Note: the PDK is modified. The flow below ran on IHP SG13G2 with a modified .lib file, in which the cells' delays, pin capacitances and power were randomly rescaled. The results are therefore not those of the original IHP SG13G2. The other PDK files (.lef, .gds, wire RC) are unchanged.

--- src/rtl/car_collision_unit.sv ---
// car_collision_unit: player-side lane control and collision detection.
// Tracks the player's lane from two raw push-buttons, confirms overlap with
// the traffic car over CONFIRM_CYCLES consecutive cycles, drives a sticky
// collision level for traffic_controller and counts dodged traffic cars.
// Optional feature: define LANE_WRAP_EN to make lane moves wrap around the
// edge columns instead of saturating.
module car_collision_unit #(
   parameter int NUM_LANES      = 4,
   parameter int CAR_Y          = 400,
   parameter int CAR_H          = 40,
   parameter int TRAFFIC_H      = 40,
   parameter int CONFIRM_CYCLES = 2
) (
   input  logic       clk,
   input  logic       rst_n,
   input  logic       start,
   input  logic       game_over,
   input  logic       btn_left,
   input  logic       btn_right,
   input  logic       traffic_active,
   input  logic [1:0] active_column,
   input  logic [9:0] traffic_y_position,
   output logic [1:0] car_column,
   output logic       collision,
   output logic [7:0] dodge_count,
   output logic [1:0] state_dbg
);

   typedef enum logic [1:0] {
      ST_IDLE    = 2'd0,
      ST_ARMED   = 2'd1,
      ST_CONFIRM = 2'd2,
      ST_HIT     = 2'd3
   } state_t;

   localparam logic [1:0]  LANE_RESET  = 2'(NUM_LANES / 2);
   localparam logic [1:0]  LANE_MAX    = 2'(NUM_LANES - 1);
   localparam logic [10:0] CAR_Y_W     = 11'(CAR_Y);
   localparam logic [10:0] CAR_BOTTOM  = 11'(CAR_Y + CAR_H);
   localparam logic [10:0] TRAFFIC_H_W = 11'(TRAFFIC_H);
   localparam logic [3:0]  CONFIRM_W   = 4'(CONFIRM_CYCLES);

   // Button synchronizers and edge-detect history
   logic btn_l_s1_q, btn_l_s1_d, btn_l_s2_q, btn_l_s2_d, btn_l_prev_q, btn_l_prev_d;
   logic btn_r_s1_q, btn_r_s1_d, btn_r_s2_q, btn_r_s2_d, btn_r_prev_q, btn_r_prev_d;
   logic left_edge, right_edge;

   // Game state
   logic       traffic_prev_q, traffic_prev_d;
   logic       traffic_fall;
   logic [1:0] car_column_q, car_column_d;
   logic       collision_q, collision_d;
   logic [7:0] dodge_q, dodge_d;
   logic [3:0] cnt_q, cnt_d;
   state_t     state_q, state_d;
   logic       overlap;

   // Two-flop synchronizers, rising-edge detect on the synchronized level
   always_comb begin
      btn_l_s1_d   = btn_left;
      btn_l_s2_d   = btn_l_s1_q;
      btn_l_prev_d = btn_l_s2_q;
      btn_r_s1_d   = btn_right;
      btn_r_s2_d   = btn_r_s1_q;
      btn_r_prev_d = btn_r_s2_q;
      left_edge    = btn_l_s2_q & ~btn_l_prev_q;
      right_edge   = btn_r_s2_q & ~btn_r_prev_q;
      traffic_prev_d = traffic_active;
      traffic_fall   = traffic_prev_q & ~traffic_active;
   end

   // Overlap of the traffic car with the player car, 11-bit so no wrap
   always_comb begin
      overlap = traffic_active
             && (active_column == car_column_q)
             && (({1'b0, traffic_y_position} + TRAFFIC_H_W) > CAR_Y_W)
             && ({1'b0, traffic_y_position} < CAR_BOTTOM);
   end

   // Lane movement: a lone edge moves one column, frozen while stopped or hit
   always_comb begin
      car_column_d = car_column_q;
      if (start && !game_over && (state_q != ST_HIT)) begin
         if (left_edge && !right_edge) begin
            if (car_column_q == 2'd0) begin
`ifdef LANE_WRAP_EN
               car_column_d = LANE_MAX;
`else
               car_column_d = 2'd0;
`endif
            end else begin
               car_column_d = car_column_q - 2'd1;
            end
         end else if (right_edge && !left_edge) begin
            if (car_column_q >= LANE_MAX) begin
`ifdef LANE_WRAP_EN
               car_column_d = 2'd0;
`else
               car_column_d = LANE_MAX;
`endif
            end else begin
               car_column_d = car_column_q + 2'd1;
            end
         end
      end
   end

   // Hit-confirmation FSM, sticky collision and dodge counter
   always_comb begin
      state_d     = state_q;
      cnt_d       = cnt_q;
      collision_d = collision_q;
      dodge_d     = dodge_q;
      if (!start) begin
         state_d     = ST_IDLE;
         cnt_d       = 4'd0;
         collision_d = 1'b0;
      end else begin
         case (state_q)
            ST_IDLE: begin
               collision_d = 1'b0;
               state_d     = ST_ARMED;
            end
            ST_ARMED: begin
               if (overlap) begin
                  cnt_d = 4'd1;
                  if (CONFIRM_CYCLES == 1) begin
                     state_d     = ST_HIT;
                     collision_d = 1'b1;
                  end else begin
                     state_d = ST_CONFIRM;
                  end
               end else if (traffic_fall && (dodge_q != 8'hFF)) begin
                  dodge_d = dodge_q + 8'd1;
               end
            end
            ST_CONFIRM: begin
               if (overlap) begin
                  cnt_d = cnt_q + 4'd1;
                  if ((cnt_q + 4'd1) >= CONFIRM_W) begin
                     state_d     = ST_HIT;
                     collision_d = 1'b1;
                  end
               end else begin
                  cnt_d   = 4'd0;
                  state_d = ST_ARMED;
               end
            end
            ST_HIT: begin
               collision_d = 1'b1;
            end
            default: state_d = ST_IDLE;
         endcase
      end
   end

   // All state registers, asynchronously cleared
   always_ff @(posedge clk or negedge rst_n) begin
      if (!rst_n) begin
         btn_l_s1_q     <= 1'b0;
         btn_l_s2_q     <= 1'b0;
         btn_l_prev_q   <= 1'b0;
         btn_r_s1_q     <= 1'b0;
         btn_r_s2_q     <= 1'b0;
         btn_r_prev_q   <= 1'b0;
         traffic_prev_q <= 1'b0;
         car_column_q   <= LANE_RESET;
         collision_q    <= 1'b0;
         dodge_q        <= 8'd0;
         cnt_q          <= 4'd0;
         state_q        <= ST_IDLE;
      end else begin
         btn_l_s1_q     <= btn_l_s1_d;
         btn_l_s2_q     <= btn_l_s2_d;
         btn_l_prev_q   <= btn_l_prev_d;
         btn_r_s1_q     <= btn_r_s1_d;
         btn_r_s2_q     <= btn_r_s2_d;
         btn_r_prev_q   <= btn_r_prev_d;
         traffic_prev_q <= traffic_prev_d;
         car_column_q   <= car_column_d;
         collision_q    <= collision_d;
         dodge_q        <= dodge_d;
         cnt_q          <= cnt_d;
         state_q        <= state_d;
      end
   end

   assign car_column  = car_column_q;
   assign collision   = collision_q;
   assign dodge_count = dodge_q;
   assign state_dbg   = state_q;

endmodule
--- config.mk ---
export PLATFORM = ihp-sg13g2
export DESIGN_NAME = car_collision_unit
export DESIGN_NICKNAME = d
export VERILOG_FILES = /design/src/rtl/car_collision_unit.sv
export SDC_FILE = /design/constraint.sdc
export NUM_CORES = 1
export LEC_CHECK = 0
export ABC_CLOCK_PERIOD_IN_PS = 1200
export BUFFER_PORTS_ARGS = -buffer_cell sg13g2_buf_2
export CORE_MARGIN = 20
export CORE_UTILIZATION = 53
export DETAILED_ROUTE_END_ITERATION = 7
export HOLD_SLACK_MARGIN = 0.08
export LIB_FILES = /design/modified/sg13g2_stdcell_typ_1p20V_25C.lib
export PLACE_DENSITY_LB_ADDON = 0.15
export SYNTH_ARGS = -nofsm -noshare
export SYNTH_HDL_FRONTEND = slang
export SYNTH_SLANG_ARGS = --single-unit
--- constraint.sdc ---
create_clock -name clk -period 1.2 [get_ports clk]
set_clock_uncertainty 0.15 [all_clocks]
set_input_delay 0.18 -clock clk [delete_from_list [all_inputs] [get_ports clk]]
set_output_delay 0.18 -clock clk [all_outputs]
set_load 0.01 [all_outputs]
--- ihp-sg13g2_excerpts/config.mk ---
# From ihp-sg13g2/config.mk (excerpt)
# The design's config.mk overrides what is set with ?=.
export DONT_USE_CELLS += \
sg13g2_lgcp_1 \
sg13g2_sighold \
sg13g2_slgcp_1 \
sg13g2_dfrbp_2
export MIN_ROUTING_LAYER    ?= Metal2
export MAX_ROUTING_LAYER    ?= Metal5
--- ihp-sg13g2_excerpts/tech.lef ---
# From ihp-sg13g2/lef/sg13g2_tech.lef (excerpt)
LAYER Metal1
  TYPE ROUTING ;
  DIRECTION HORIZONTAL ;
  PITCH 0.42 ;
  WIDTH 0.16 ;
END Metal1
LAYER Metal2
  TYPE ROUTING ;
  DIRECTION VERTICAL ;
  PITCH 0.48 ;
  WIDTH 0.20 ;
END Metal2
LAYER Metal3
  TYPE ROUTING ;
  DIRECTION HORIZONTAL ;
  PITCH 0.42 ;
  WIDTH 0.20 ;
END Metal3
LAYER Metal4
  TYPE ROUTING ;
  DIRECTION VERTICAL ;
  PITCH 0.48 ;
  WIDTH 0.20 ;
END Metal4
LAYER Metal5
  TYPE ROUTING ;
  DIRECTION HORIZONTAL ;
  PITCH 0.42 ;
  WIDTH 0.20 ;
END Metal5
# From ihp-sg13g2/lef/sg13g2_stdcell.lef (excerpt)
SITE CoreSite
  CLASS CORE ;
  SIZE 0.48 BY 3.78 ;
END CoreSite
--- ihp-sg13g2_excerpts/setRC.tcl ---
# From ihp-sg13g2/setRC.tcl (excerpt)
# Resistance in kohm and capacitance in pF, per um of wire. Final timing uses extracted values instead.
set_layer_rc -layer Metal2 -resistance 2.53519E-03 -capacitance 1.69121E-04
set_layer_rc -layer Metal3 -resistance 1.54329E-03 -capacitance 1.82832E-04
set_layer_rc -layer Metal4 -resistance 6.31424E-04 -capacitance 1.66454E-04
set_layer_rc -layer Metal5 -resistance 6.84051E-04 -capacitance 8.57431E-05
set_wire_rc -signal -resistance 2.07259E-03 -capacitance 1.73072E-04
set_wire_rc -clock -resistance 2.48603E-03 -capacitance 1.44812E-04
--- ihp-sg13g2_excerpts/modified/cells.lib ---
/* Modified .lib (not the original IHP SG13G2 values) */
/* Excerpt of the modified library that the flow read. It holds, for a selection of cell families,
   the type with the most instances after synthesis of run 1. It also covers part of the worst setup
   path after layout of run 1. Some of that path's arcs have their delay table, with only the index
   points near the path's slews and loads. Where several tables fit an arc's edges, the slowest sets
   its delay; tables that set no delay on this path are left out. Further tables are examples, with
   their first few index points only. Other cells, attributes and tables are omitted. */
/* /design/modified/sg13g2_stdcell_typ_1p20V_25C.lib (modified) */
library (sg13g2_stdcell_typ_1p20V_25C) {
  delay_model : table_lookup;
  capacitive_load_unit (1,pf);
  leakage_power_unit : "1pW";
  time_unit : "1ns";
  voltage_unit : "1V";
  nom_voltage : 1.2;
  power_lut_template (POWER_7x7ds1) {
    variable_1 : input_transition_time;
    variable_2 : total_output_net_capacitance;
  }
  lu_table_template (TIMING_DELAY_7x7ds1) {
    variable_1 : input_net_transition;
    variable_2 : total_output_net_capacitance;
  }
  power_lut_template (passive_POWER_7x1ds1) {
    variable_1 : input_transition_time;
  }
  cell (sg13g2_a21oi_1) {
    area : 9.072;
    cell_leakage_power : 56.0937;
    pin (Y) {
      direction : "output";
      function : "!((A1*A2)+B1)";
      timing () {
        related_pin : "A1";
        timing_sense : negative_unate;
        timing_type : combinational;
        cell_rise (TIMING_DELAY_7x7ds1) {
          index_1 ("0.0186, 0.0966, 0.174");
          index_2 ("0.001, 0.0234, 0.039");
          values ( \
            "0.0272079, 0.103648, 0.155867", \
            "0.0421357, 0.122474, 0.174939", \
            "0.0503072, 0.138302, 0.191435" \
          );
        }
      }
      internal_power () {
        related_pin : "B1";
        rise_power (POWER_7x7ds1) {
          index_1 ("0.0186, 0.0966");
          index_2 ("0.001, 0.0234, 0.039");
          values ( \
            "0.00238116, 0.00285625, 0.00281243", \
            "0.00231805, 0.00259201, 0.00264301" \
          );
        }
      }
    }
    pin (A1) {
      direction : "input";
      capacitance : 0.0044606;
    }
    pin (A2) {
      direction : "input";
      capacitance : 0.00451325;
    }
    pin (B1) {
      direction : "input";
      capacitance : 0.00425987;
    }
  }
  cell (sg13g2_a21oi_2) {
    area : 14.5152;
    pin (Y) {
      direction : "output";
      function : "!((A1*A2)+B1)";
      timing () {
        related_pin : "B1";
        timing_sense : negative_unate;
        timing_type : combinational;
        when : "(A1 * !A2)";
        cell_rise (TIMING_DELAY_7x7ds1) {
          index_1 ("0.0186, 0.0966, 0.174, 0.3294");
          index_2 ("0.001, 0.0468, 0.078");
          values ( \
            "0.0233155, 0.102775, 0.155285", \
            "0.0383115, 0.123212, 0.175857", \
            "0.047078, 0.142874, 0.196131", \
            "0.0590011, 0.177415, 0.23564" \
          );
        }
      }
    }
    pin (A1) {
      direction : "input";
      capacitance : 0.0086033;
    }
    pin (A2) {
      direction : "input";
      capacitance : 0.00899881;
    }
    pin (B1) {
      direction : "input";
      capacitance : 0.00834736;
    }
  }
  cell (sg13g2_and2_1) {
    area : 9.072;
    cell_leakage_power : 138.986;
    pin (X) {
      direction : "output";
      function : "(A*B)";
      timing () {
        related_pin : "A";
        timing_sense : positive_unate;
        timing_type : combinational;
        cell_rise (TIMING_DELAY_7x7ds1) {
          index_1 ("0.0186, 0.0966");
          index_2 ("0.001, 0.0234, 0.039");
          values ( \
            "0.0430934, 0.0878033, 0.11621", \
            "0.0640167, 0.109359, 0.137717" \
          );
        }
      }
    }
    pin (A) {
      direction : "input";
      capacitance : 0.00279682;
    }
    pin (B) {
      direction : "input";
      capacitance : 0.00278973;
    }
  }
  cell (sg13g2_buf_1) {
    area : 7.2576;
    cell_leakage_power : 88.2536;
    pin (X) {
      direction : "output";
      function : "A";
    }
    pin (A) {
      direction : "input";
      capacitance : 0.00350825;
    }
  }
  cell (sg13g2_buf_2) {
    area : 9.072;
    pin (X) {
      direction : "output";
      function : "A";
      timing () {
        related_pin : "A";
        timing_sense : positive_unate;
        timing_type : combinational;
        cell_rise (TIMING_DELAY_7x7ds1) {
          index_1 ("0.0186, 0.0966");
          index_2 ("0.001, 0.0468, 0.078");
          values ( \
            "0.0437333, 0.0984376, 0.132574", \
            "0.0729366, 0.128484, 0.162583" \
          );
        }
      }
    }
    pin (A) {
      direction : "input";
      capacitance : 0.00405985;
    }
  }
  cell (sg13g2_dfrbpq_1) {
    area : 48.9888;
    cell_leakage_power : 265.468;
    pin (Q) {
      direction : "output";
      function : "IQ";
      timing () {
        related_pin : "CLK";
        timing_sense : non_unate;
        timing_type : rising_edge;
        cell_rise (TIMING_DELAY_7x7ds1) {
          index_1 ("0.0186, 0.0966, 0.174");
          index_2 ("0.001, 0.0234");
          values ( \
            "0.131302, 0.186107", \
            "0.162862, 0.21815", \
            "0.184424, 0.23961" \
          );
        }
      }
    }
    pin (CLK) {
      direction : "input";
      capacitance : 0.00282507;
      internal_power () {
        rise_power (passive_POWER_7x1ds1) {
          index_1 ("0.0186, 0.0966, 0.174");
          values ( \
            "0.0111573, 0.0107671, 0.0107938" \
          );
        }
      }
    }
    pin (D) {
      direction : "input";
      capacitance : 0.00144801;
    }
    pin (RESET_B) {
      direction : "input";
      capacitance : 0.00518839;
    }
    ff (IQ,IQN) {
      clear : "RESET_B'";
      clocked_on : "CLK";
      next_state : "D";
    }
  }
  cell (sg13g2_dlygate4sd3_1) {
    area : 16.3296;
    pin (X) {
      direction : "output";
      function : "A";
      timing () {
        related_pin : "A";
        timing_sense : positive_unate;
        timing_type : combinational;
        cell_rise (TIMING_DELAY_7x7ds1) {
          index_1 ("0.0186, 0.0966, 0.174");
          index_2 ("0.001, 0.0234");
          values ( \
            "0.26914, 0.329905", \
            "0.300822, 0.361617", \
            "0.324226, 0.384956" \
          );
        }
      }
    }
    pin (A) {
      direction : "input";
      capacitance : 0.00232771;
    }
  }
  cell (sg13g2_inv_1) {
    area : 5.4432;
    cell_leakage_power : 30.8716;
    pin (Y) {
      direction : "output";
      function : "!(A)";
      timing () {
        related_pin : "A";
        timing_sense : negative_unate;
        timing_type : combinational;
        cell_rise (TIMING_DELAY_7x7ds1) {
          index_1 ("0.0186, 0.0966, 0.174");
          index_2 ("0.001, 0.0234, 0.039");
          values ( \
            "0.0115162, 0.0475423, 0.0717567", \
            "0.0223067, 0.0713322, 0.0965115", \
            "0.0276972, 0.0901768, 0.118293" \
          );
        }
      }
    }
    pin (A) {
      direction : "input";
      capacitance : 0.00324022;
    }
  }
  cell (sg13g2_mux2_1) {
    area : 18.144;
    cell_leakage_power : 231.559;
    pin (X) {
      direction : "output";
      function : "(!S*A0)+(S*A1)";
      timing () {
        related_pin : "S";
        timing_sense : negative_unate;
        timing_type : combinational;
        when : "(A0 * !A1)";
        cell_fall (TIMING_DELAY_7x7ds1) {
          index_1 ("0.0186, 0.0966");
          index_2 ("0.001, 0.0234");
          values ( \
            "0.0900946, 0.133045", \
            "0.111795, 0.154698" \
          );
        }
      }
    }
    pin (A0) {
      direction : "input";
      capacitance : 0.00339227;
    }
    pin (A1) {
      direction : "input";
      capacitance : 0.00351922;
    }
    pin (S) {
      direction : "input";
      capacitance : 0.00616138;
    }
  }
  cell (sg13g2_nand2_1) {
    area : 7.2576;
    cell_leakage_power : 81.2456;
    pin (Y) {
      direction : "output";
      function : "!(A*B)";
    }
    pin (A) {
      direction : "input";
      capacitance : 0.00375171;
    }
    pin (B) {
      direction : "input";
      capacitance : 0.00387156;
    }
  }
  cell (sg13g2_nand4_1) {
    area : 10.8864;
    pin (Y) {
      direction : "output";
      function : "!(A*B*C*D)";
      timing () {
        related_pin : "C";
        timing_sense : negative_unate;
        timing_type : combinational;
        cell_fall (TIMING_DELAY_7x7ds1) {
          index_1 ("0.0186, 0.0966, 0.174");
          index_2 ("0.001, 0.0234, 0.039");
          values ( \
            "0.0475138, 0.154268, 0.227773", \
            "0.062904, 0.172261, 0.246016", \
            "0.0736578, 0.187902, 0.262073" \
          );
        }
      }
    }
    pin (A) {
      direction : "input";
      capacitance : 0.00373234;
    }
    pin (B) {
      direction : "input";
      capacitance : 0.00391344;
    }
    pin (C) {
      direction : "input";
      capacitance : 0.00393779;
    }
    pin (D) {
      direction : "input";
      capacitance : 0.00389914;
    }
  }
  cell (sg13g2_nor2b_1) {
    area : 9.072;
    cell_leakage_power : 93.7858;
    pin (Y) {
      direction : "output";
      function : "!(A+!B_N)";
      timing () {
        related_pin : "B_N";
        timing_sense : positive_unate;
        timing_type : combinational;
        cell_rise (TIMING_DELAY_7x7ds1) {
          index_1 ("0.0186, 0.0966");
          index_2 ("0.001, 0.0234, 0.039");
          values ( \
            "0.0539179, 0.152399, 0.219745", \
            "0.0790717, 0.177739, 0.245292" \
          );
        }
      }
    }
    pin (A) {
      direction : "input";
      capacitance : 0.00295271;
    }
    pin (B_N) {
      direction : "input";
      capacitance : 0.00228859;
    }
  }
  cell (sg13g2_o21ai_1) {
    area : 9.072;
    cell_leakage_power : 98.7792;
    pin (Y) {
      direction : "output";
      function : "!((A1+A2)*B1)";
      timing () {
        related_pin : "A1";
        timing_sense : negative_unate;
        timing_type : combinational;
        cell_rise (TIMING_DELAY_7x7ds1) {
          index_1 ("0.0186, 0.0966, 0.174");
          index_2 ("0.001, 0.0234, 0.039");
          values ( \
            "0.0414417, 0.138649, 0.20521", \
            "0.0591159, 0.15874, 0.225477", \
            "0.0706081, 0.175934, 0.242915" \
          );
        }
      }
    }
    pin (A1) {
      direction : "input";
      capacitance : 0.00343898;
    }
    pin (A2) {
      direction : "input";
      capacitance : 0.00340741;
    }
    pin (B1) {
      direction : "input";
      capacitance : 0.00327382;
    }
  }
  cell (sg13g2_or2_2) {
    area : 10.8864;
    cell_leakage_power : 89.1031;
    pin (X) {
      direction : "output";
      function : "(A+B)";
      timing () {
        related_pin : "A";
        timing_sense : positive_unate;
        timing_type : combinational;
        cell_rise (TIMING_DELAY_7x7ds1) {
          index_1 ("0.0186, 0.0966");
          index_2 ("0.001, 0.0468");
          values ( \
            "0.061917, 0.128514", \
            "0.100553, 0.167865" \
          );
        }
      }
    }
    pin (A) {
      direction : "input";
      capacitance : 0.00358589;
    }
    pin (B) {
      direction : "input";
      capacitance : 0.0033341;
    }
  }
  cell (sg13g2_xnor2_1) {
    area : 14.5152;
    cell_leakage_power : 105.174;
    pin (Y) {
      direction : "output";
      function : "!(A^B)";
      timing () {
        related_pin : "A";
        timing_sense : non_unate;
        timing_type : combinational;
        cell_rise (TIMING_DELAY_7x7ds1) {
          index_1 ("0.0186, 0.0966, 0.174");
          index_2 ("0.001, 0.0234");
          values ( \
            "0.0359014, 0.123034", \
            "0.0540789, 0.144265", \
            "0.0653712, 0.162602" \
          );
        }
      }
      internal_power () {
        related_pin : "B";
        rise_power (POWER_7x7ds1) {
          index_1 ("0.0186, 0.0966, 0.174");
          index_2 ("0.001, 0.0234");
          values ( \
            "0.00771602, 0.00768395", \
            "0.00738895, 0.00754187", \
            "0.00739436, 0.00755539" \
          );
        }
      }
    }
    pin (A) {
      direction : "input";
      capacitance : 0.0081516;
    }
    pin (B) {
      direction : "input";
      capacitance : 0.00737805;
    }
  }
}
Results with the modified .lib:
# == Word-level counts from Yosys, hierarchy flattened ==
# Index checks and enable logic that the tools add are counted.
# op_classes
n_addsub,5
order_cmp,4
n_eq_ne,13
muxes,17
bitwise,7
reduce_logical,19
# ops
operator,count
$mux 2,8
$mux 4,3
$add 10x6->11 const B,1
$gt 11x9->1 const B,1
$lt 10x9->1 const B,1
$ne 3x3->1 const B,3
$add 8x1->8 const B,1
$logic_and 1x1->1,8
$ne 4x1->1 const B,2
$ne 8x8->1 const B,1
$pmux 4 s2,1
$pmux 2 s3,1
$reduce_and 3->1,2
$add 4x1->4 const B,1
$eq 2x2->1 const B,2
$ge 4x2->1 const B,1
$logic_not 2->1,2
$ne 4x4->1 const B,1
$not 1->1,4
$reduce_and 2->1,2
$reduce_and 4->1,1
$and 1x1->1,3
$logic_not 1->1,3
$mux 1,3
9 further kinds,9
# totals
regBits,24
in_bits,19
out_inout_bits,13
elab_cells,77

# == Longest topological paths before layout ==
# Gate-level depths: netlist of run 1.
# logic_depth
depth_word,7
mapped_depth,5
mapped_depth_nobuf,5

# == Least setup slack after synthesis of run 1 ==
# Ideal clock, no wire load.
# synth_timing
path_kind,reg2reg
from,register car_column_q[0] (netlist: car_column[0])
to,register cnt_q[2]
setup_ns,0.099
arrival_time_ns,0.705
required_ns,0.951
path_slack_ns,0.246
stages_incl_launch_ff,6
path_buffers,0
synth_period_minus_slack_ns,0.954
path_cell_list,dfrbpq_1 -> xnor2_1 -> nand4_1 -> a21oi_2 -> mux2_1 -> a21oi_1
# synth_via
elab_chain_len,7
word_cells_on_any_way,9
classes_between,eq/ne: 2; mux: 3; reduce/logical: 4
# synth_lines
element,line_no,text
from (decl),51,"logic [1:0] car_column_q, car_column_d;"
from (signal assigned),180,car_column_q <= car_column_d;
$eq 2x2->1 *,75,&& (active_column == car_column_q)
$logic_and 1x1->1 *,75,
$logic_and 1x1->1 *,76,"&& (({1'b0, traffic_y_position} + TRAFFIC_H_W) > CAR_Y_W)"
$logic_and 1x1->1 *,77,"&& ({1'b0, traffic_y_position} < CAR_BOTTOM);"
$mux 4,138,if (overlap) begin
$pmux 4 s2,119,case (state_q)
$mux 4,114,if (!start) begin
to (signal assigned),183,cnt_q <= cnt_d;
to (decl),54,"logic [3:0] cnt_q, cnt_d;"
# Mark *: on every way between the ends. The rest lies on a longest branch, timed or not.
# A chain may end at the register's enable or synchronous reset.

# == Worst setup path in the final report of run 1 ==
# layout_timing
from,input traffic_active
to,register cnt_q[3]
# layout_via
elab_chain_len,6
word_cells_on_any_way,8
classes_between,eq/ne: 1; mux: 3; reduce/logical: 4
# layout_lines
element,line_no,text
from (decl),20,"input logic traffic_active,"
$logic_and 1x1->1 *,75,
$logic_and 1x1->1 *,76,
$logic_and 1x1->1 *,77,
$mux 4,138,
$pmux 4 s2,119,
$mux 4,114,
# Marks and branches as above.

# == Use of the excerpt's cells after synthesis of run 1 ==
# synth_cells_by_type
cell_type,count,total_area_um2
dfrbpq_1,24,1175.7
a21oi_1,17,154.2
inv_1,12,65.3
nand2_1,10,72.6
xnor2_1,7,101.6
o21ai_1,7,63.5
nor2b_1,6,54.4
nand4_1,4,43.5
mux2_1,2,36.3
or2_2,2,21.8
and2_1,2,18.1
a21oi_2,1,14.5
buf_1,1,7.3
other types (15),35,386.5
all cells,130,2215.4

# == Cell delays on the worst setup path of the routed design of run 1 ==
# With extracted wires. A load is pins plus wire; the timer also models wire resistance, so a delay can differ from the table's value at that load.
# layout_launch
path_kind,in2reg
input_arrival_ns,0.1800
# layout_path_arcs
cell_type,pins,edges,input_wire_delay_ns,input_transition_ns,fanout,output_load_pF,arc_delay_ns
dlygate4sd3_1,A -> X,rise -> rise,0.0000,0.0001,1,0.0072,0.2783
buf_2,A -> X,rise -> rise,0.0001,0.0383,3,0.0139,0.0665
nor2b_1,B_N -> Y,rise -> rise,0.0001,0.0307,1,0.0051,0.0760
nand4_1,C -> Y,rise -> fall,0.0000,0.0443,4,0.0215,0.1510
a21oi_2,B1 -> Y,fall -> rise,0.0003,0.1564,5,0.0274,0.0986
buf_2,A -> X,rise -> rise,0.0004,0.0871,2,0.0131,0.0840
mux2_1,S -> X,rise -> fall,0.0002,0.0308,1,0.0066,0.1042
a21oi_1,A1 -> Y,fall -> rise,0.0000,0.0287,1,0.0031,0.0362
# layout_capture
arrival_time_ns,1.0760
required_ns,1.1119
path_slack_ns,0.0358

Results with the modified .lib:
==> metrics.md, run 1 <==
| Metric | Value |
|---|---|
| Status | `complete, no violations` |
| RSZ-0062 raised after global routing | `false` |
| Clock slew at reported path FFs | `0.06 ns` |
| Share of cells above drive strength 1 | `0.230` |
| Synth Warn # | `1` |
| Crit Reg-Reg Startpoint | `car_column[0]` |
| # IOs | `32` |
| Fin crit period | `between 1 and 1.5 ns` |
| Hold Path Stages | `1` |
| First DRT Iteration DRCs | `57` |
| DRC Markers | `0` |
| Die Ht | `~100 µm` |
| Clk sink count | `24` |
| WP data required | `1.11 ns` |
| CP Launch Type | `primary input` |
| Clock Latency Late Sink | `roughly 0.16 ns` |
| Worst Hold Class | `reg -> reg` |
| Detailed placement HPWL | `~3.2 mm` |
| Min-Delay Endpoint | `dodge_count[7]` |
| CP max FO | `5` |
| DRT Wirelength | `approximately 4.3 mm` |
| Tap Count | `0` |
| Drt pass-1 iters | `5` |
| Synth area leader | `dfrbpq_1` |
| Slew margin rel. | `0.928` |
| Mapped Cells | `130` |
| Cell variety after synth | `28` |
| Cts bufs inserted | `5` |
| Filler cells | `~180` |
| Root Buffer | `buf_2` |
| Die width | `approximately 100 µm` |
| Setup Viol. Count Final | `0` |
| Worst slew pin tran | `approximately 0.18 ns` |
| GR Overflow Total | `0` |
| Initial antenna violation count | `0` |
| Top cells by area, synth | `dfrbpq_1 53%, a21oi_1 7.0%, xnor2_1 4.6%` |
| Post-cts sizing count | `0` |
| Syn Area/Cell | `between 15 and 20 µm²` |
| Maxcap violations | `0` |
| Post-route insts no fill | `roughly 190` |
| Setup crit end kind | `flop` |
| Fin. Hold Viols | `0` |
| Area share of the leading cell type in the synthesized netlist | `0.531` |
| Largest net degree at the start of global routing | `9` |
| Peak VDD IR | `just over 6 mV` |
| Number of global-route vias before repair | `around 1100` |
| Bufs on Longest Clock Path | `2` |
| Area growth, synth to finish | `26.3%` |
| Vias | `about 1100` |
| Final nets | `208` |
| CTS tree | `built` |
| Core Area | `a little under 0.004 mm²` |
| Synthesized cell area | `approximately 0.0022 mm²` |
| Reg2Reg Depth | `6` |
| Power density cells | `just over 600 mW/mm²` |
| Min-Delay Startpoint | `dodge_count[7]` |
| Worst reg2reg path endpoint | `cnt_q[3]` |
| Die Area | `between 0.01 and 0.015 mm²` |
| Count leader, synth | `dfrbpq_1` |
| Post-route antenna net violation count | `0` |
| Drt via density | `between 6 and 7` |
| Setup TNS Final | `0 ns` |
| Final worst path period share | `0.970` |
| Starting Density | `0.569` |
| Crit path DAT | `around 1.1 ns` |
| Critical path origin | `traffic_active` |
| Commonest cells in the netlist | `24 x dfrbpq_1, 17 x a21oi_1, 12 x inv_1` |
| Fmax | `~860 MHz` |
| Reg-to-reg slack, setup | `0.13 ns` |
| Site Rows | `16` |
| # port buffers | `31` |
| Final Max Tran Viols | `0` |
| Max-fanout violation count | `0` |
| Worst Path Class, Setup | `in -> reg` |
| Sequential area share after synthesis | `0.531` |
| Leak pwr | `59.3 nW` |
| Post-Place Cells | `between 150 and 200` |
| Detailed-route wire length per cell | `around 23 µm` |
| Mapped Nets | `roughly 150` |
| Primary FF master, synth | `dfrbpq_1` |
| Final GP Congestion | `between 0.5 and 0.6` |
| CTS H-tree lvls | `2` |
| N_diodes | `0` |
| First-pass GRT wire length | `between 6 and 7 mm` |
| Total GRT Usage | `0.0579` |
| Yosys reg bits | `24` |
==> flip-flops by register name (all words and copies together) (netlist names) <==
signal and count:
btn_r_s1_q 1, dodge_count 8, collision 1, btn_l_s1_q 1, btn_r_prev_q 1, btn_l_prev_q 1
traffic_prev_q 1, cnt_q 4, state_dbg 2, btn_r_prev_d 1, btn_l_prev_d 1, car_column 2
==> how the worst max path moves through the flow <==
stage	slack [ns]	endpoint	cells past startpoint
3_3_place_gp	0.21	state_dbg[1]	7
5_1_grt	0.01	cnt_q[3]	8
3_5_place_dp	0.16	state_dbg[1]	6
2_1_floorplan	0.25	cnt_q[2]	5
4_1_cts	0.04	state_dbg[1]	8
6_report	0.04	cnt_q[3]	8
==> cells by family (layout without fill, tap and decap cells) <==
family                    Yosys count  count (layout)  synth area share
and+or+nand+nor                    55              55             0.244
AOI/OAI and AO/OA                  27              27             0.117
DFF                                24              24             0.531
buffers and inverters              13              70            0.0328
xor gates and xnor gates            9               9            0.0590
muxes                               2               2            0.0164
==> repair_timing <==
item	in CTS	in global routing
hold endpoints to repair	18	0
hold buffers	11	0
endpoints found under the setup margin	0	1
setup buffers	0	4
==> per-stage QoR <==
| stage | area, µm² | utilization | worst slack [ns] | total power, mW | hold slack (ns) |
|---|---|---|---|---|---|
| after floorplan | 2220 | - | 0.246 | 1.36 | 0.00361 |
| after global placement | 2540 | 0.653 | 0.208 | 1.47 | 0.00400 |
| after detailed placement | 2540 | 0.653 | 0.161 | 1.47 | 0.00413 |
| after CTS | 2770 | 0.711 | 0.0436 | 1.73 | 0.0805 |
| after global routing | 2800 | 0.719 | 0.0137 | 1.79 | 0.101 |
| final | 2800 | 0.719 | 0.0359 | 1.72 | 0.0904 |
==> metal layers <==
metal	wire [µm]	part of all wire	global-route usage	vias up
Metal1	-	-	-	588
Metal2	2220	0.51	0.154	497
Metal3	1930	0.45	0.0867	42
Metal4	163	0.038	0	0
Metal5	0	0	0	-
==> power breakdown <==
part,switching (mW),internal [mW]
logic,0.108,0.115
registers,0.0697,1.19
clock network,0.167,0.0747
==> layout by cell type (no fill, tap or decap), types with 7 or more instances in the layout <==
master / instances
buf_2: 38
nand3_1: 7
xnor2_1: 7
nand2_1: 10
dfrbpq_1: 24
buf_1: 9
dlygate4sd3_1: 11
a21oi_1: 17
inv_1: 12
o21ai_1: 7
==> final cells by class <==
type	instances	area (µm²)	share of cell area
flip-flops and latches	24	1180	0.420
multi-input cells	93	967	0.346
repair buffers	53	544	0.195
inverters	12	65.3	0.0233
clock buffers	5	45.4	0.0162
==> critical path: stages <==
cell and delay (ns):
dlygate4sd3_1 0.28, buf_2 0.07, nor2b_1 0.08, nand4_1 0.15
a21oi_2 0.10, buf_2 0.08, mux2_1 0.10, a21oi_1 0.04
Note: power is estimated with default switching activity, not from simulation.
==> run 2: changes to the inputs <==
--- a/config.mk
+++ b/config.mk
@@ -8,7 +8,8 @@
 export ABC_CLOCK_PERIOD_IN_PS = 1200
 export BUFFER_PORTS_ARGS = -buffer_cell sg13g2_buf_2
 export CORE_MARGIN = 20
-export CORE_UTILIZATION = 53
+export CORE_UTILIZATION = 55
+export CTS_BUF_LIST = sg13g2_buf_8
 export DETAILED_ROUTE_END_ITERATION = 7
 export HOLD_SLACK_MARGIN = 0.08
 export LIB_FILES = /design/modified/sg13g2_stdcell_typ_1p20V_25C.lib
Results with the modified .lib:
==> run 2 against run 1 <==
  * Critical path type unchanged
  * Non-clock buffer count down 7
  * Via count down 1.8%
  * Largest cell class unchanged
  * Setup slack better by 0.021 ns
  * Design area down 0.26%
  * Global-route usage up 0.40 points
  * Cell count down 3.7%
==> metrics.md, run 2 (synthesized netlist as in run 1, its figures left out) <==
| Metric | Value |
|---|---|
| Area of the multi-input gates | `approximately 970 µm²` |
| Post-route antenna net violation count | `0` |
| Commonest cells after routing, fill and taps aside | `32 x buf_2, 24 x dfrbpq_1, 17 x a21oi_1` |
| Leak pwr | `~57 nW` |
| Maxcap violations | `0` |
| Number of global-route vias before repair | `roughly 1100` |
| Detailed-route wire length per cell | `24.6 µm` |
| Final Max Tran Viols | `0` |
| Setup TNS Final | `0 ns` |
| # IOs | `32` |
| Drt pass-1 iters | `4` |
| Total GRT Usage | `0.0619` |
| DRC Markers | `0` |
| Detailed placement HPWL | `approximately 3.4 mm` |
| Drt via density | `around 6` |
| Worst Hold Class | `reg -> reg` |
| Post-route insts no fill | `180` |
| Tap Count | `0` |
| Fin. Hold Viols | `0` |
| WP data required | `~1.1 ns` |
| GR Overflow Total | `0` |
| Cts bufs inserted | `5` |
| Power density cells | `706 mW/mm²` |
| Most common cell after layout, fill and taps aside | `buf_2` |
| Max-fanout violation count | `0` |
| # port buffers | `31` |
| Setup Viol. Count Final | `0` |
| Area growth, synth to finish | `26.0%` |
| Die width | `slightly above 100 µm` |
| Crit path DAT | `between 1 and 1.5 ns` |
| Site Rows | `16` |
| Slew margin rel. | `0.930` |
| Post-Place Cells | `167` |
| Status | `complete, no violations` |
| Largest net degree at the start of global routing | `9` |
| Final nets | `approximately 200` |
| Final worst path period share | `0.952` |
| Worst slew pin tran | `approximately 0.18 ns` |
| Share of cells above drive strength 1 | `0.233` |
| Placed cell areas | `around 0.0025 mm²` |
| RSZ-0062 raised after global routing | `false` |
| Initial antenna violation count | `0` |
| DRT Wirelength | `4.43 mm` |
| Vias | `~1100` |
| Starting Density | `0.583` |
| Clock slew at reported path FFs | `around 0.02 ns` |
| First-pass GRT wire length | `around 7.2 mm` |
| Bufs on Longest Clock Path | `2` |
| First DRT Iteration DRCs | `48` |
| Fmax | `between 800 and 900 MHz` |
| Clock Latency Late Sink | `roughly 0.12 ns` |
| Worst Path Class, Setup | `in -> reg` |
| Post-route cell area | `around 0.0028 mm²` |
| CTS H-tree lvls | `2` |
| CP max FO | `7` |
| Die Area | `0.0107 mm²` |
| N_diodes | `0` |
| Final GP Congestion | `between 0.4 and 0.5` |
| Root Buffer | `buf_8` |
| Fin crit period | `1.14 ns` |
| Core Area | `between 0.003 and 0.004 mm²` |
| CTS tree | `built` |
| CP Launch Type | `primary input` |
| Peak VDD IR | `3.94 mV` |
| Post-cts sizing count | `0` |
| Filler cells | `between 150 and 200` |
| Setup crit end kind | `flop` |
| Die Ht | `103 µm` |
| Clk sink count | `24` |
| Register area | `between 0.001 and 0.0015 mm²` |
| Max reg flops | `8` |
-- run 2: changes by cell type in the layout (fill, tap and decap cells not counted) --
cell	delta
buf_1	-3
buf_8	+5
dlygate4sd3_1	-3
buf_2	-6
-- run 2: stage by stage --
step	hold slack (ns)	setup WS [ns]	power (mW)	util
after global placement	0.00534	0.191	1.47	0.668
after CTS	0.0814	0.101	1.98	0.734
after global routing	0.0906	0.0308	2.03	0.734
final	0.0883	0.0573	1.97	0.734
after detailed placement	0.00765	0.147	1.48	0.668
after floorplan	0.00361	0.246	1.36	-
-- run 2: per-layer routing --
metal / GRT usage / wire length [µm] / up-vias
Metal3: 0.0736 / 1580 / 38
Metal4: 0.000916 / 107 / 0
Metal5: 0 / 0 / -
Metal1: - / - / 572
Metal2: 0.190 / 2740 / 497
-- run 2: final timing paths --
| path | startpoint | endpoint | slack [ns] | cells past startpoint |
|---|---|---|---|---|
| max in group asynchronous | rst_n | btn_r_prev_q | 0.31 | 3 |
| max | traffic_active | dodge_count[4] | 0.06 | 6 |
| min reg2reg | dodge_count[7] | dodge_count[7] | 0.09 | 1 |
| max reg2reg | car_column[0] | cnt_q[3] | 0.13 | 6 |
| min in group asynchronous | rst_n | dodge_count[5] | 0.37 | 2 |
| min | dodge_count[7] | dodge_count[7] | 0.09 | 1 |
-- run 2: power by group --
part | switching (mW) | internal [mW]
sequential | 0.0732 | 1.19
combinational | 0.110 | 0.109
clock | 0.211 | 0.274
-- run 2: area by class of cell --
class | count | share of cell area
Inverter | 12 | 0.0234
Timing Repair Buffer | 46 | 0.166
Clock buffer | 5 | 0.0423
Multi-Input combinational cell | 93 | 0.347
Sequential cell | 24 | 0.421
-- run 2: what timing repair did --
item	CTS	global route
setup buffers	0	0
hold endpoints to repair	10	0
hold buffers	8	0
-- run 2: worst max-delay path: stages --
cell and delay, ns:
buf_2 0.05, dlygate4sd3_1 0.32, nor3_2 0.10, nor2b_2 0.18
nand4_1 0.11, xnor2_1 0.07
==> run 3: changes to the inputs <==
==> constraint.sdc (replaced) <==
create_clock -name clk -period 1.2 [get_ports clk]
set_clock_uncertainty 0.15 [all_clocks]
set_input_delay 0.24 -clock clk [delete_from_list [all_inputs] [get_ports clk]]
set_output_delay 0.24 -clock clk [all_outputs]
set_load 0.01 [all_outputs]
Results with the modified .lib:
==> run 3 against run 2 <==
  * Hold slack worse by 0.0092 ns
  * Sequential power barely moved
  * Global-route usage shrank 0.28 points
  * Core utilization fell by 0.29 points
  * Flip-flop and latch count did not move
  * Routed wire length hardly changed
  * Largest cell class unchanged
  * Critical path type is now reg -> reg
==> metrics.md, run 3 (synthesized netlist as in run 1, its figures left out) <==
| Metric | Value |
|---|---|
| Status | `complete, no violations` |
| CTS H-tree lvls | `2` |
| Share of cells above drive strength 1 | `0.228` |
| N_diodes | `0` |
| Site Rows | `16` |
| Drt pass-1 iters | `4` |
| Setup crit end kind | `flop` |
| Setup Viol. Count Final | `0` |
| Leak pwr | `between 50 and 60 nW` |
| Area growth, synth to finish | `25.5%` |
| Slowest library cell on the worst path | `dfrbpq_1` |
| CTS tree | `built` |
| Max-fanout violation count | `0` |
| Total GRT Usage | `0.0591` |
| Fin. Hold Viols | `0` |
| Fmax | `around 940 MHz` |
| Initial antenna violation count | `0` |
| Die Ht | `around 100 µm` |
| Starting Density | `0.583` |
| CP peak stage delay | `about 0.24 ns` |
| Final worst-path setup slack | `roughly 0.14 ns` |
| First DRT Iteration DRCs | `between 60 and 70` |
| Power density cells | `707 mW/mm²` |
| Core Area | `approximately 0.0038 mm²` |
| Worst Path Class, Setup | `reg -> reg` |
| Final nets | `around 200` |
| Worst slew pin tran | `~0.16 ns` |
| Critical-path cell list | `xnor2_1 -> nand4_1 -> a21oi_2 -> buf_1 -> a21oi_1 -> a21oi_1` |
| Peak VDD IR | `around 8.2 mV` |
| Most common cell after layout, fill and taps aside | `buf_2` |
| CP top delay family | `flip-flops` |
| Root Buffer | `buf_8` |
| Worst path most repeated cell | `a21oi_1` |
| Bufs on Longest Clock Path | `2` |
| Commonest cells after routing, fill and taps aside | `31 x buf_2, 24 x dfrbpq_1, 17 x a21oi_1` |
| Largest net degree at the start of global routing | `9` |
| Die width | `around 100 µm` |
| Post-Place Cells | `168` |
| Clock slew at reported path FFs | `approximately 0.020 ns` |
| Post-cts sizing count | `0` |
| Number of global-route vias before repair | `between 1000 and 1500` |
| Clk sink count | `24` |
| Final GP Congestion | `approximately 0.49` |
| Post-route antenna net violation count | `0` |
| Crit path DAT | `between 0.9 and 1 ns` |
| Fin crit period | `1.06 ns` |
| Maxcap violations | `0` |
| Clock Latency Late Sink | `0.11 ns` |
| First-pass GRT wire length | `6.96 mm` |
| # IOs | `32` |
| Total power | `1.97 mW` |
| Worst Hold Class | `reg -> reg` |
| DRT Wirelength | `4.43 mm` |
| Slew margin rel. | `0.935` |
| Post-route insts no fill | `180` |
| RSZ-0062 raised after global routing | `false` |
| Register area | `about 0.0012 mm²` |
| Setup TNS Final | `0 ns` |
| Drt via density | `6.08` |
| DRC Markers | `0` |
| Final Max Tran Viols | `0` |
| Cts bufs inserted | `5` |
| Pre-CTS setup slack | `roughly 0.08 ns` |
| GR Overflow Total | `0` |
| Vias | `between 1000 and 1500` |
| Detailed placement HPWL | `between 3 and 4 mm` |
| Tap Count | `0` |
| CP max FO | `8` |
| # port buffers | `31` |
| WP data required | `around 1.1 ns` |
| CP Buf/Inv Count | `1` |
| Area of the multi-input gates | `roughly 970 µm²` |
| CP Launch Type | `flop` |
| Final worst path period share | `0.885` |
| Die Area | `approximately 0.011 mm²` |
| Filler cells | `roughly 170` |
| Max reg flops | `8` |
| Detailed-route wire length per cell | `~25 µm` |
[run 3: timing repair]
| action | CTS | global route |
|---|---|---|
| hold buffers | 7 | 0 |
| hold endpoints to repair | 7 | 0 |
| setup buffers | 0 | 0 |
| endpoints found under the setup margin | 0 | 0 |
[run 3: where the power goes]
| group | internal [mW] | switching (mW) |
|---|---|---|
| combinational | 0.108 | 0.108 |
| sequential | 1.19 | 0.0719 |
| clock | 0.274 | 0.211 |
[run 3: path summary, 6_finish.rpt]
path,startpoint,to,slack (ns),cells after the start
setup / recovery,car_column[0],cnt_q[2],0.14,6
hold / removal,dodge_count[7],dodge_count[7],0.08,1
setup reg to reg,car_column[0],cnt_q[2],0.14,6
hold reg to reg,dodge_count[7],dodge_count[7],0.08,1
max in group asynchronous,rst_n,state_dbg[1],0.53,2
min in group asynchronous,rst_n,dodge_count[6],0.18,1
[run 3: final cells by class]
cell class	count	share of cell area
timing repair buffer	46	0.163
multi-input combinational	93	0.348
sequential	24	0.423
inverter	12	0.0235
clock buffer	5	0.0424
[run 3: routing by layer]
layer | share of wire | wire (µm) | global-route usage
Metal2 | 0.59 | 2600 | 0.170
Metal4 | 0.032 | 142 | 0.00321
Metal5 | 0 | 0 | 0
Metal3 | 0.38 | 1690 | 0.0767
[run 3: metrics by stage]
step / hold WS, ns / utilization / area, µm²
finish: 0.0791 / 0.731 / 2780
global route: 0.0922 / 0.731 / 2780
global placement: 0.00566 / 0.670 / 2550
detailed placement: 0.00673 / 0.670 / 2550
floorplan: 0.00361 / - / 2220
CTS: 0.0813 / 0.731 / 2780
[run 3: worst register-to-register path, delay by kind of cell, from the launching register on]
family | cells | stage delay (ns)
flops | 1 | 0.24
compound gates | 3 | 0.23
simple gates | 1 | 0.16
buf+inv | 1 | 0.10
xor+xnor | 1 | 0.09
